### config.mk
export PLATFORM = ihp-sg13g2
export DESIGN_NAME = signal_capture_fifo
export DESIGN_NICKNAME = d
export VERILOG_FILES = /design/src/rtl/signal_capture_fifo.sv
export SDC_FILE = /design/constraint.sdc
export NUM_CORES = 1
export LEC_CHECK = 0
export BUFFER_PORTS_ARGS = -buffer_cell sg13g2_buf_4
export CAP_MARGIN = 20
export CELL_PAD_IN_SITES_DETAIL_PLACEMENT = 0
export CELL_PAD_IN_SITES_GLOBAL_PLACEMENT = 1
export CORE_ASPECT_RATIO = 1.25
export CORE_UTILIZATION = 40
export CTS_BUF_LIST = sg13g2_buf_4 sg13g2_buf_8
export DETAILED_ROUTE_END_ITERATION = 8
export GPL_TIMING_DRIVEN = 0
export PLACE_DENSITY_LB_ADDON = 0.12
export REMOVE_ABC_BUFFERS = 1
export SLEW_MARGIN = 40
export SYNTH_ARGS = -nofsm -noshare
export SYNTH_HDL_FRONTEND = slang
export SYNTH_SLANG_ARGS = --single-unit
export TNS_END_PERCENT = 50
### constraint.sdc
create_clock -name clk -period 2.6 [get_ports clk]
set_input_delay 0.39 -clock clk [delete_from_list [all_inputs] [get_ports clk]]
set_output_delay 0.39 -clock clk [all_outputs]
set_load 0.1 [all_outputs]
### src/rtl/signal_capture_fifo.sv
// Pin-change capture: timestamped change/wrap records buffered in a FIFO and serialised as bytes for SPI.
// Optional start trigger enabled by defining SIGNAL_CAPTURE_TRIGGER_EN.
module signal_capture_fifo #(
    parameter int CHANNELS   = 8,
    parameter int TIME_WIDTH = 32,
    parameter int DEPTH      = 16
) (
    input  logic                     clk,
    input  logic                     rst,
    input  logic [CHANNELS-1:0]      pin_values,
    output logic [7:0]               tx_byte,
    output logic                     tx_valid,
    input  logic                     tx_next,
    input  logic [CHANNELS-1:0]      trig_mask,
    input  logic [CHANNELS-1:0]      trig_value,
    output logic                     triggered,
    output logic                     overflow,
    output logic [$clog2(DEPTH):0]   fifo_level
);
    localparam int VB = (CHANNELS + 7) / 8;
    localparam int TB = TIME_WIDTH / 8;
    localparam int NB = TB + VB;
    localparam int RW = NB * 8;
    localparam int AW = $clog2(DEPTH);
    localparam int LW = AW + 1;
    localparam int IW = $clog2(NB);
    localparam logic [TIME_WIDTH-1:0] D_MAX    = '1;
    localparam logic [LW-1:0]         FULL     = LW'(DEPTH);
    localparam logic [IW-1:0]         LAST_IDX = IW'(NB - 1);

    typedef enum logic {IDLE, SEND} state_t;
    state_t state, state_nx;

    logic [CHANNELS-1:0]   s1, s, last;
    logic [TIME_WIDTH-1:0] d;
    logic [RW-1:0]         mem [DEPTH];
    logic [AW-1:0]         wr_ptr, rd_ptr;
    logic [LW-1:0]         count;
    logic [RW-1:0]         sh;
    logic [IW-1:0]         idx;
    logic [VB*8-1:0]       s_ext, last_ext;
    logic [RW-1:0]         rec;
    logic                  trig, fire, want, push, pop;

    always_comb begin
        s_ext    = '0;
        last_ext = '0;
        s_ext[CHANNELS-1:0]    = s;
        last_ext[CHANNELS-1:0] = last;
    end

`ifdef SIGNAL_CAPTURE_TRIGGER_EN
    always_ff @(posedge clk or negedge rst) begin
        if (!rst)      trig <= 1'b0;
        else if (fire) trig <= 1'b1;
    end
`else
    assign trig = 1'b1;
    wire unused_trig = &{1'b0, trig_mask, trig_value};
`endif
    assign triggered = trig;

    // Record selection: trigger record, then change, then wrap.
    always_comb begin
        want = 1'b0;
        fire = 1'b0;
        rec  = '0;
`ifdef SIGNAL_CAPTURE_TRIGGER_EN
        if (!trig && ((s & trig_mask) == (trig_value & trig_mask))) begin
            fire = 1'b1;
            want = 1'b1;
            rec  = {{TIME_WIDTH{1'b0}}, s_ext};
        end else
`endif
        if (trig && s != last) begin
            want = 1'b1;
            rec  = {d, s_ext};
        end else if (trig && d == D_MAX) begin
            want = 1'b1;
            rec  = {D_MAX, last_ext};
        end
    end

    assign pop  = (state == IDLE) && (count != '0);
    assign push = want && ((count != FULL) || pop);

    // d restarts at 1 after a push so the next record carries the true cycle distance.
    always_ff @(posedge clk or negedge rst) begin
        if (!rst) begin
            s1       <= '0;
            s        <= '0;
            last     <= '0;
            d        <= '0;
            overflow <= 1'b0;
        end else begin
            s1 <= pin_values;
            s  <= s1;
            if (push) begin
                last <= s;
                d    <= TIME_WIDTH'(1);
            end else if (d != D_MAX) begin
                d <= d + 1'b1;
            end
            if (want && !push) overflow <= 1'b1;
        end
    end

    always_ff @(posedge clk) begin
        if (push) mem[wr_ptr] <= rec;
    end

    always_ff @(posedge clk or negedge rst) begin
        if (!rst) begin
            wr_ptr <= '0;
            rd_ptr <= '0;
            count  <= '0;
        end else begin
            if (push) wr_ptr <= wr_ptr + 1'b1;
            if (pop)  rd_ptr <= rd_ptr + 1'b1;
            count <= count + LW'(push) - LW'(pop);
        end
    end
    assign fifo_level = count;

    always_ff @(posedge clk or negedge rst) begin
        if (!rst) state <= IDLE;
        else      state <= state_nx;
    end

    always_comb begin
        state_nx = state;
        case (state)
            IDLE: if (count != '0) state_nx = SEND;
            SEND: if (tx_next && idx == LAST_IDX) state_nx = IDLE;
            default: state_nx = IDLE;
        endcase
    end

    // Shift register presents the record MSB byte first.
    always_ff @(posedge clk or negedge rst) begin
        if (!rst) begin
            sh  <= '0;
            idx <= '0;
        end else if (pop) begin
            sh  <= mem[rd_ptr];
            idx <= '0;
        end else if (state == SEND && tx_next) begin
            sh  <= sh << 8;
            idx <= idx + 1'b1;
        end
    end

    assign tx_valid = (state == SEND);
    assign tx_byte  = sh[RW-1 -: 8];
endmodule
**Word-level counts from Yosys, hierarchy flattened**

Memories as Yosys holds them, arrays and structs flattened.
Cells that the tools add are included.

- Memories kept: 1
- Flip-flop bits (word level): 114
- Bits in writable memories: 640
- Logic and storage cells: 49
- Bits of input ports: 27
- Output and inout port bits: 16

- Eq/ne operators: 5
- $add $sub $neg: 6
- Bitwise gates (word level): 1
- Reductions and logical operators: 10
- Muxes and demuxes: 15

Memory list:

| memory | depth | width | read ports | clocked after Yosys merged registers in | wr ports | RTL line | text |
|---|---|---|---|---|---|---|---|
| mem | 16 | 40 | 1 | 0 | 1 | 36 | `logic [RW-1:0] mem [DEPTH];` |

Operators by type and width:

| cell | count |
|---|---|
| $mux 40 | 4 |
| $mux 32 | 2 |
| $add 32x1->32 const B | 1 |
| $eq 32x32->1 const B | 1 |
| $ne 32x32->1 const B | 1 |
| $add 4x1->4 const B | 2 |
| $ne 8x8->1 | 1 |
| $mux 1 | 6 |
| $mux 3 | 2 |
| $add 5x1->5 | 1 |
| $logic_and 1x1->1 | 5 |
| $ne 5x5->1 const B | 1 |
| $reduce_bool 5->1 | 1 |
| $sub 5x1->5 | 1 |
| $reduce_bool 2->1 | 2 |
| $add 3x1->3 const B | 1 |
| $eq 3x3->1 const B | 1 |
| $pmux 1 s2 | 1 |
| $logic_not 1->1 | 1 |
| $logic_or 1x1->1 | 1 |
| $not 1->1 | 1 |

**Depth between registers and ports, before layout**

Gate-level depths: netlist of the first run.

- Depth in word-level cells: 6
- Depth in mapped cells: 14
- Mapped depth without buffers: 6

**Worst setup path before layout of the first run**

Ideal clock, no wire load.

- Kind: flip-flop to flip-flop
- Start: register count[0] (netlist: fifo_level[0])
- End: memory mem[12][0] (netlist bit)
- Data required time: 2.478 ns
- Data arrival time: 1.683 ns
- Slack: 0.795 ns
- Library setup time: 0.122 ns
- Buffers on the path: 6
- Clock period less this slack: 1.805 ns
- Cell stages (with the launch flop): 12
- Path through: dfrbpq_1 -> buf_1 -> nor4_1 -> buf_2 -> and2_1 -> buf_1 -> a21oi_2 -> buf_4 -> and4_1 -> buf_4 -> buf_8 -> mux2_1

- Word-level cells in the longest chain between the ends: 6
- Elaborated cells on any way between the ends: 7
- Those cells by class: eq/ne (1); mux (2); reduce/logical (4)

RTL lines:

| item | RTL line | text |
|---|---|---|
| from (decl) | 38 | `logic [LW-1:0] count;` |
| from (signal assigned) | 120 | `count <= count + LW'(push) - LW'(pop);` |
| $reduce_bool 5->1 | 84 | `assign pop = (state == IDLE) && (count != '0);` |
| $logic_and 1x1->1 | 84 |  |
| $logic_or 1x1->1 (*) | 85 | `assign push = want && ((count != FULL) \|\| pop);` |
| $logic_and 1x1->1 (*) | 85 |  |
| $mux 1 (*) | 109 | `if (push) mem[wr_ptr] <= rec;` |
| $mux 1 (implied by the code) (*) | 109 |  |
| to (decl) | 36 |  |

Mark *: on every way between the ends. The rest lies on a longest branch, timed or not.

**Final worst setup path of the first run**

- Start: register d[1]
- End: memory mem[2][9] (netlist bit)

- Word-level cells in the longest chain between the ends: 6
- Elaborated cells on any way between the ends: 8
- Those cells by class: eq/ne (1); mux (6); reduce/logical (1)

RTL lines:

| item | RTL line | text |
|---|---|---|
| from (decl) | 35 | `logic [TIME_WIDTH-1:0] d;` |
| from (signal assigned) | 102 | `d <= d + 1'b1;` |
| $eq 32x32->1 | 78 | `end else if (trig && d == D_MAX) begin` |
| $mux 1 | 78 |  |
| $mux 1 | 75 | `if (trig && s != last) begin` |
| $logic_and 1x1->1 | 85 |  |
| $mux 1 | 109 |  |
| $mux 1 (implied by the code) | 109 |  |

Parallel ways exist; a longest one is shown, timed or not.

==> flow_summary.ini, run 1 <==
[grt]
grt_max_degree = 17
grt_pass1_vias = 22574
antenna_found_initial = 2
grt_pass1_wl_um = 201000
grt-ovfl-total = 0
track_usage_pct = 9.55

[cells_and_area]
num-nets-final = 3271
final_util_pct = 44.8
syn_to_final_growth_pct = 10.8
final_area_um2 = 72000
n_antenna_cell = 0
drive_above_1_share_pct = 8.72
num-fill-cells = 9033

[min_path]
hp-class = register to register

[drt]
via_per_inst = 6.37
wirelength_um = 142000
drtAntennaViolNets = 0
drtIter0Drc = 986
drt_pass1_iterations = 5
vias = 20649
wire_per_inst_um = 43.8
drc = 0

[yosys]
yosys_warnings = 1
synth_top_area_cell = dfrbpq_1
ys_seq_area_share_pct = 56.9
yosys-top-cells-area = dfrbpq_1 57%, mux2_1 18%, mux4_1 11%
synth_area_per_cell_um2 = 27.2
synth_common_cells = 754 x dfrbpq_1, 655 x mux2_1, 196 x mux4_1
synth_area_um2 = 65000
postSynthCellCount = 2390
synth_seq_cells = 754
synth-main-ff-cell = dfrbpq_1
synth_top_area_share_pct = 56.9
yosysMostFrequentCell = dfrbpq_1
synth.distinct_cells = 38

[place]
finalWeightedCongestion = 0.450
hpwl_um = 103000
pre_cts_slack_ns = -1.61
dpl_cell_area_um2 = 68200
io_buffers = 25

[clock_network]
numCtsBuffers = 112
clock_path_buffers = 3
cts_sinks = 754
cts_tree = built
root_buffer = buf_8
worstSkewPairLatency_ns = 0.41
ctsHtreeMaxLevel = 4
clk_pin_slew_worst_paths_ns = 0.03

[power_and_ir_drop]
p_per_area_nw_per_um2 = 477
ir_drop_mv = 6.03
leakage_uw = 5.95

[critical_path]
cp-startpoint = d[1]$_DFFE_PN0P_
cp.required_ns = 2.87
cp_data_arrival_time_ns = 2.76
r2r-end = mem[2][9]$_DFFE_PP_
r2r_start = d[1]$_DFFE_PN0P_
regToRegSetupSlack_ns = 0.10
critPathKind = register to register
worstSetupEndpointType = register
startpoint_type = register
cp_max_fo = 8
ff2ff_path_depth = 12
critPathCapture = mem[2][9]$_DFFE_PP_

[floorplan]
coreArea_um2 = 161000
die_y_um = 486
dieArea_um2 = 192000
die_w_um = 395
std_cell_rows = 118
boundaryPins = 43
initial_utilization_pct = 40.5
tap_cells = 0

[sta]
fin_worst_skew_ns = 0.0214
slew_headroom_pct = 74.0
setup_violations = 0
hold_violations = 0
finalCriticalPeriod_ns = 2.50
setup_ws_ns = 0.104
period_share_pct = 96.0
tightestPinTransition_ns = 0.651
clock.fmax_ghz = 0.401
drv_fanout = 1
slew_violations = 0

[status]
outcome = complete, but fails checks
violations = fanout limit

[run]
max_cap_violations = 0
-- worst min path at each step --
stage	start	to	cells after the start
final	s1[0]$_DFF_PN0_	s[0]$_DFF_PN0_	0
after global routing	s1[2]$_DFF_PN0_	s[2]$_DFF_PN0_	0
after CTS	pin_values[0]	s1[0]$_DFF_PN0_	1
after detailed placement	s1[2]$_DFF_PN0_	s[2]$_DFF_PN0_	0
after global placement	s1[0]$_DFF_PN0_	s[0]$_DFF_PN0_	0
after floorplan	s1[0]$_DFF_PN0_	s[0]$_DFF_PN0_	0
-- cell type report --
| type | instances | area, um^2 | area share, % |
|---|---|---|---|
| Multi-Input combinational cell | 1300 | 23700 | 32.9 |
| Inverter | 34 | 185 | 0.257 |
| Sequential cell | 754 | 36900 | 51.3 |
| Clock inverter | 1 | 18.1 | 0.0252 |
| Clock buffer | 113 | 2670 | 3.70 |
| Timing Repair Buffer | 401 | 3840 | 5.34 |
| Tie cell | 641 | 4650 | 6.47 |
-- routing by layer --
| layer | global-route usage, % | part of all wire [%] | wire (um) | vias up |
|---|---|---|---|---|
| Metal4 | 0.179 | 1.5 | 2120 | 0 |
| Metal1 | - | - | - | 10511 |
| Metal2 | 23.0 | 54 | 77000 | 9874 |
| Metal5 | 0 | 0 | 0 | - |
| Metal3 | 15.6 | 44 | 62900 | 264 |
-- state kept, by name, indices dropped and copies added, names as in the netlist --
| signal | flops |
|---|---|
| s | 8 |
| rd_ptr | 4 |
| sh | 40 |
| idx | 3 |
| d | 32 |
| overflow | 1 |
| fifo_level | 5 |
| tx_valid | 1 |
| s1 | 8 |
| mem | 640 |
| wr_ptr | 4 |
| last | 8 |
-- worst max-delay path, stage by stage (launching register included) --
cell,delay [ns]
dfrbpq_1,0.22
nand4_1,0.11
buf_2,0.11
nor4_2,0.17
buf_2,0.16
nand3_1,0.13
buf_2,0.18
a221oi_1,0.18
buf_2,0.14
and2_1,0.17
buf_2,0.27
buf_2,0.30
mux2_1,0.21
-- cells in the final DEF, fill, tap and decap left out, types with 44 or more instances in the layout --
cell type	synthesis	final
buf_1	106	238
nand2_1	74	74
dfrbpq_1	754	754
mux2_1	655	655
a21oi_1	45	45
o21ai_1	96	96
tiehi	1	641
buf_4	62	77
buf_8	70	124
buf_2	55	67
mux4_1	196	196
and2_1	46	44
-- stage by stage --
stage               instances  TNS (ns)  hold WS (ns)  power, uW
detailed placement       3093   -524.22         0.184      28200
floorplan                2729   -843.96         0.184      26400
global route             3244     -1.20         0.200      35400
CTS                      3226   -0.0182       0.00772      34400
global placement         2754  -2958.05         0.184      28800
finish                   3244         0         0.191      34300
-- where the power goes --
group | internal (uW) | switching, uW | total, uW
combinational | 5550 | 4240 | 9780
clock | 3210 | 2970 | 6180
sequential | 17800 | 571 | 18300
-- repair_timing --
action / 4_1_cts / 5_1_grt
hold endpoints to repair: 0 / 8
pin swaps: 12 / 2
hold buffers: 0 / 8
setup endpoints to repair: 660 / 505
setup buffers: 27 / 11
gates resized for setup: 151 / 39
-- cell families (layout without fill, tap and decap cells) --
kind of cell | Yosys count | in the layout | synth area share, %
AOI/OAI and AO/OA | 153 | 153 | 2.21
muxes | 851 | 851 | 29.8
DFF | 754 | 754 | 56.9
xor gates and xnor gates | 41 | 41 | 0.916
buffers and inverters | 335 | 549 | 6.72
and+or+nand+nor | 255 | 255 | 3.48
other | 1 | 641 | 0.0112
Note: power is estimated with default switching activity, not from simulation.
==> run 2, diff against run 1 <==
Settings changed: PLACE_DENSITY from default to 0.7, PLACE_DENSITY_LB_ADDON 0.12 to default.
==> run 2 against run 1 <==
Net effect:
- the flow still finishes with violations (fanout limit)
- sequential cell count stayed put
- clock power shrank 1%
- global-route usage fell by 0.26 points
- core utilization fell by 0.21 points
- non-clock buffer count is 29 lower
- hold slack got worse by 0.10 ns
- total power decreased by 0.43%
- clock skew down 0.0068 ns
- register-to-register slack improved by 0.05 ns
- combinational power shrank 1%
==> flow_summary.ini, run 2 (synthesized netlist as in run 1, its figures left out) <==
[min_path]
hp-class = primary input to register
hold_path_end = s1[1]$_DFF_PN0_
worstHoldPathCells = 1
hold_start = pin_values[1]

[place]
io_buffers = 25
dpl_cell_area_um2 = 68200
hpwl_um = 101000
pre_cts_slack_ns = -1.12
placedCellCount = 3085
finalWeightedCongestion = 0.456

[drt]
wire_per_inst_um = 43.0
drtAntennaViolNets = 0
drtIter0Drc = 1179
wirelength_um = 138000
vias = 20639
via_per_inst = 6.42
drc = 0
drt_pass1_iterations = 5

[critical_path]
cp_max_fo = 8
path_buf_inv = 5
worstSetupEndpointType = register
cp_data_arrival_time_ns = 2.72
path_cells = nand4_1, nor4_2, buf_2, nand3_1, buf_4, a21oi_2, buf_2, and4_1, buf_2, buf_2, mux2_1
r2r_start = d[12]$_DFFE_PN0P_
regToRegSetupSlack_ns = 0.16
r2r-end = mem[12][12]$_DFFE_PP_
critPathMaxStageDelay_ns = 0.27
cp_common_cell = buf_2
ff2ff_path_depth = 11
cp.required_ns = 2.87
critPathKind = register to register
critPathTopFamily = buffers and inverters
startpoint_type = register
critPathSlowestCell = and4_1

[sta]
tightestPinTransition_ns = 0.540
holdWs_ns = 0.0910
drv_fanout = 1
setup_ws_ns = 0.156
finalCriticalPeriod_ns = 2.44
fin_worst_skew_ns = 0.0145
slew_headroom_pct = 78.5
slew_violations = 0
clock.fmax_ghz = 0.409
period_share_pct = 94.0
setup_violations = 0
hold_violations = 0

[cells_and_area]
reg_top3 = mem: 640 flops, sh: 40 flops, d: 32 flops
largest_reg_flops = 640
n_antenna_cell = 0
drive_above_1_share_pct = 8.37
syn_to_final_growth_pct = 10.3
largest-register = mem
final_common_cell = dfrbpq_1
num-nets-final = 3242
final_area_um2 = 71600
finalNonFillerCells = 3215
final_cell_mix = 754 x dfrbpq_1, 655 x mux2_1, 641 x tiehi, 230 x buf_1, 196 x mux4_1

[floorplan]
die_w_um = 395
initial_utilization_pct = 40.5
boundaryPins = 43
std_cell_rows = 118
dieArea_um2 = 192000
coreArea_um2 = 161000
die_y_um = 486
tap_cells = 0

[power_and_ir_drop]
swShare_pct = 22.5
power.switching_uw = 7670
combinationalPowerShare_pct = 28.3
p_per_area_nw_per_um2 = 477
pwr-share-seq_pct = 53.8
leakage_uw = 5.98
p_int_uw = 26500
clkPwrFrac_pct = 17.9
ir_drop_mv = 16.3

[clock_network]
root_buffer = buf_8
clock_path_buffers = 3
numCtsBuffers = 112
worstSkewPairLatency_ns = 0.40
cts_sinks = 754
clk_pin_slew_worst_paths_ns = 0.04
cts_tree = built
ctsHtreeMaxLevel = 4

[status]
outcome = complete, but fails checks
violations = fanout limit

[grt]
antenna_found_initial = 0
track_usage_pct = 9.29
grt_pass1_wl_um = 197000
grt_pass1_vias = 22332
grt_max_degree = 17
grt-ovfl-total = 0

[run]
max_cap_violations = 0
[run 2: how the worst max path moves through the flow]
stage	start	to	slack, ns	cells after the start
after global routing	d[12]$_DFFE_PN0P_	mem[7][16]$_DFFE_PP_	-0.002	12
after detailed placement	d[0]$_DFFE_PN0P_	mem[11][25]$_DFFE_PP_	-1.12	13
after floorplan	rd_ptr[0]$_DFFE_PN0P_	sh[16]$_DFFE_PN0P_	-3.45	6
after CTS	s[3]$_DFF_PN0_	mem[14][30]$_DFFE_PP_	-0.14	12
final	d[12]$_DFFE_PN0P_	mem[12][12]$_DFFE_PP_	0.16	11
after global placement	rd_ptr[0]$_DFFE_PN0P_	sh[26]$_DFFE_PN0P_	-6.17	6
[run 2: stage by stage]
stage | power [uW] | utilization (%) | setup TNS [ns]
global route | 35100 | 44.6 | -0.00426
finish | 34100 | 44.6 | 0
detailed placement | 28100 | 42.5 | -376.98
floorplan | 26400 | - | -843.96
global placement | 28500 | 41.0 | -2503.34
CTS | 34200 | 44.4 | -4.34
[run 2: power by group through the flow]
stage               Combinational (uW)  Clock, uW  Sequential, uW
floorplan                         7330          0           19100
global placement                  9440          0           19100
detailed placement                9560          0           18500
CTS                               9680       6130           18400
global route                     10100       6540           18500
finish                            9680       6100           18400
[run 2: final cells by class]
type | count | area [um^2]
timing repair buffer | 372 | 3490
clock buffer | 113 | 2670
multi-input combinational | 1300 | 23700
tie | 641 | 4650
fill | 8963 | 89000
sequential | 754 | 36900
clock inverter | 1 | 18.1
inverter | 34 | 185
[run 2: worst reg2reg max path: cells and delay by family (launching register included)]
kind / cells / stage delay [ns]
AO/OA/AOI/OAI: 1 / 0.09
flip-flops: 1 / 0.24
buffers and inverters: 5 / 0.98
multiplexers: 1 / 0.22
AND/OR/NAND/NOR: 4 / 0.79
[run 2: routing by layer]
metal | global-route usage (%) | part of all wire, % | wire [um]
Metal5 | 0 | 0.010 | 14
Metal4 | 0.172 | 1.4 | 1890
Metal3 | 14.7 | 43 | 59600
Metal2 | 22.9 | 56 | 76700
[run 2: repair_timing]
item	4_1_cts	5_1_grt
hold buffers	0	7
setup buffers	18	2
endpoints found under the hold margin	0	7
endpoints found under the setup margin	635	467
pin swaps	12	2
resized for setup	153	25
cloned	0	0
==> run 3, diff against run 2 <==
Settings changed: HOLD_SLACK_MARGIN from default to 0.1, SLEW_MARGIN 40 to 5.
==> run 3 against run 2 <==
Net effect:
- the run still ends with fanout limit unresolved
- die area did not move
- total power about the same
- setup slack worse by 0.047 ns
- design area about the same
- clock-buffer cell count did not move
- global-route usage about the same
- critical path depth increased by 2
- clock power about the same
- sequential cell count unchanged
- via count rose by 0.24%
==> flow_summary.ini, run 3 (synthesized netlist as in run 1, its figures left out) <==
[critical_path]
path_depth = 13
r2r_start = d[0]$_DFFE_PN0P_
startpoint_type = register
path_cells = nand4_1, buf_2, nor4_2, buf_2, nand3_1, buf_4, buf_2, nand2_2, buf_2, and3_2, buf_4, buf_4, mux2_1
cp_data_arrival_time_ns = 2.76
cp_common_cell = buf_2
cp.required_ns = 2.87
critPathMaxStageDelay_ns = 0.22
critPathTopFamily = buffers and inverters
critPathSlowestCell = dfrbpq_1
cp-startpoint = d[0]$_DFFE_PN0P_
critPathKind = register to register
critPathCapture = mem[11][30]$_DFFE_PP_
path_buf_inv = 7
worstSetupEndpointType = register
r2r-end = mem[11][30]$_DFFE_PP_
regToRegSetupSlack_ns = 0.11
cp_max_fo = 8
ff2ff_path_depth = 13

[sta]
tightestPinTransition_ns = 0.538
hold_violations = 0
clock.fmax_ghz = 0.401
period_share_pct = 95.8
slew_headroom_pct = 78.6
setup_tns_ns = 0
slew_violations = 0
setup_violations = 0
fin_worst_skew_ns = 0.0132
drv_fanout = 1
finalCriticalPeriod_ns = 2.49
setup_ws_ns = 0.109

[status]
outcome = complete, but fails checks
violations = fanout limit

[cells_and_area]
final_util_pct = 44.6
final_common_cell = dfrbpq_1
syn_to_final_growth_pct = 10.3
drive_above_1_share_pct = 8.36
largest-register = mem
num-fill-cells = 8960
multi_input_area_um2 = 23700
reg_top3 = mem: 640 flops, sh: 40 flops, d: 32 flops
final_cell_mix = 754 x dfrbpq_1, 655 x mux2_1, 641 x tiehi, 230 x buf_1, 196 x mux4_1
num-nets-final = 3243
largest_reg_flops = 640
seqCellArea_um2 = 36900
final_area_um2 = 71600
n_antenna_cell = 0

[grt]
grt_pass1_wl_um = 198000
grt-ovfl-total = 0
track_usage_pct = 9.29
grt_pass1_vias = 22358
grt_max_degree = 17
antenna_found_initial = 0

[place]
finalWeightedCongestion = 0.456
dpl_cell_area_um2 = 68200
hpwl_um = 101000
pre_cts_slack_ns = -1.12
io_buffers = 25

[clock_network]
clock_path_buffers = 3
worstSkewPairLatency_ns = 0.40
ctsHtreeMaxLevel = 4
cts_sinks = 754
numCtsBuffers = 112
root_buffer = buf_8
clk_pin_slew_worst_paths_ns = 0.03
cts_tree = built

[drt]
drtIter0Drc = 1134
drt_pass1_iterations = 5
vias = 20688
metal3_length_um = 59700
drtAntennaViolNets = 0
metal2_length_um = 76600
wirelength_um = 138000
wl_metal4_um = 1890
wire_per_inst_um = 43.0
via_per_inst = 6.43
drc = 0
routed.top_layer = Metal5

[power_and_ir_drop]
ir_drop_mv = 16.3
power_uw = 34100
leakage_uw = 5.98
p_per_area_nw_per_um2 = 477

[floorplan]
initial_utilization_pct = 40.5
die_w_um = 395
boundaryPins = 43
die_y_um = 486
dieArea_um2 = 192000
coreArea_um2 = 161000
std_cell_rows = 118
tap_cells = 0

[min_path]
hp-class = register to register

[run]
max_cap_violations = 0
## run 3: cell types whose count changed in the layout (fill, tap and decap cells not counted), sizes merged
cell	change
dlygate4sd3	+1
## run 3: worst min path at each step
| stage | from | slack (ns) | cells after the start | end |
|---|---|---|---|---|
| 2_1_floorplan | s1[0]$_DFF_PN0_ | 0.18 | 0 | s[0]$_DFF_PN0_ |
| 3_5_place_dp | s1[4]$_DFF_PN0_ | 0.18 | 0 | s[4]$_DFF_PN0_ |
| 3_3_place_gp | s1[4]$_DFF_PN0_ | 0.19 | 0 | s[4]$_DFF_PN0_ |
| 4_1_cts | s1[4]$_DFF_PN0_ | 0.19 | 0 | s[4]$_DFF_PN0_ |
| 6_report | s1[5]$_DFF_PN0_ | 0.19 | 0 | s[5]$_DFF_PN0_ |
| 5_1_grt | s1[5]$_DFF_PN0_ | 0.20 | 0 | s[5]$_DFF_PN0_ |
## run 3: what timing repair did
action / CTS / global route
endpoints found under the setup margin: 635 / 467
gates resized for setup: 153 / 25
cloned: 0 / 0
setup buffers: 18 / 2
endpoints found under the hold margin: 8 / 0
hold buffers: 8 / 0
pin swaps: 12 / 2
## run 3: through the flow
stage                     hold slack (ns)  cells
after floorplan                     0.184   2729
after global placement              0.185   2754
after detailed placement            0.184   3085
after CTS                           0.193   3214
after global routing                0.196   3216
final                               0.192   3216
## run 3: worst reg2reg max path: cells and delay by family, from the launching register on
kind / cells / stage delay [ns]
AND/OR/NAND/NOR: 5 / 0.79
multiplexers: 1 / 0.19
flip-flops: 1 / 0.22
buffers and inverters: 7 / 1.15
## run 3: metal layers
layer,track usage (%),vias to the layer above
Metal5,0,-
Metal4,0.172,2
Metal3,14.7,264
Metal2,22.9,9970
Metal1,-,10452
## run 3: area by class of cell
type,count,share of cell area [%]
clock buffer,113,3.72
clock inverter,1,0.0253
inverter,34,0.258
multi-input combinational,1300,33.0
sequential,754,51.6
tie,641,6.49
timing repair buffer,373,4.90
## run 3: report_power, final
| group | internal (uW) | switching [uW] |
|---|---|---|
| sequential | 17800 | 609 |
| combinational | 5510 | 4170 |
| clock | 3200 | 2890 |
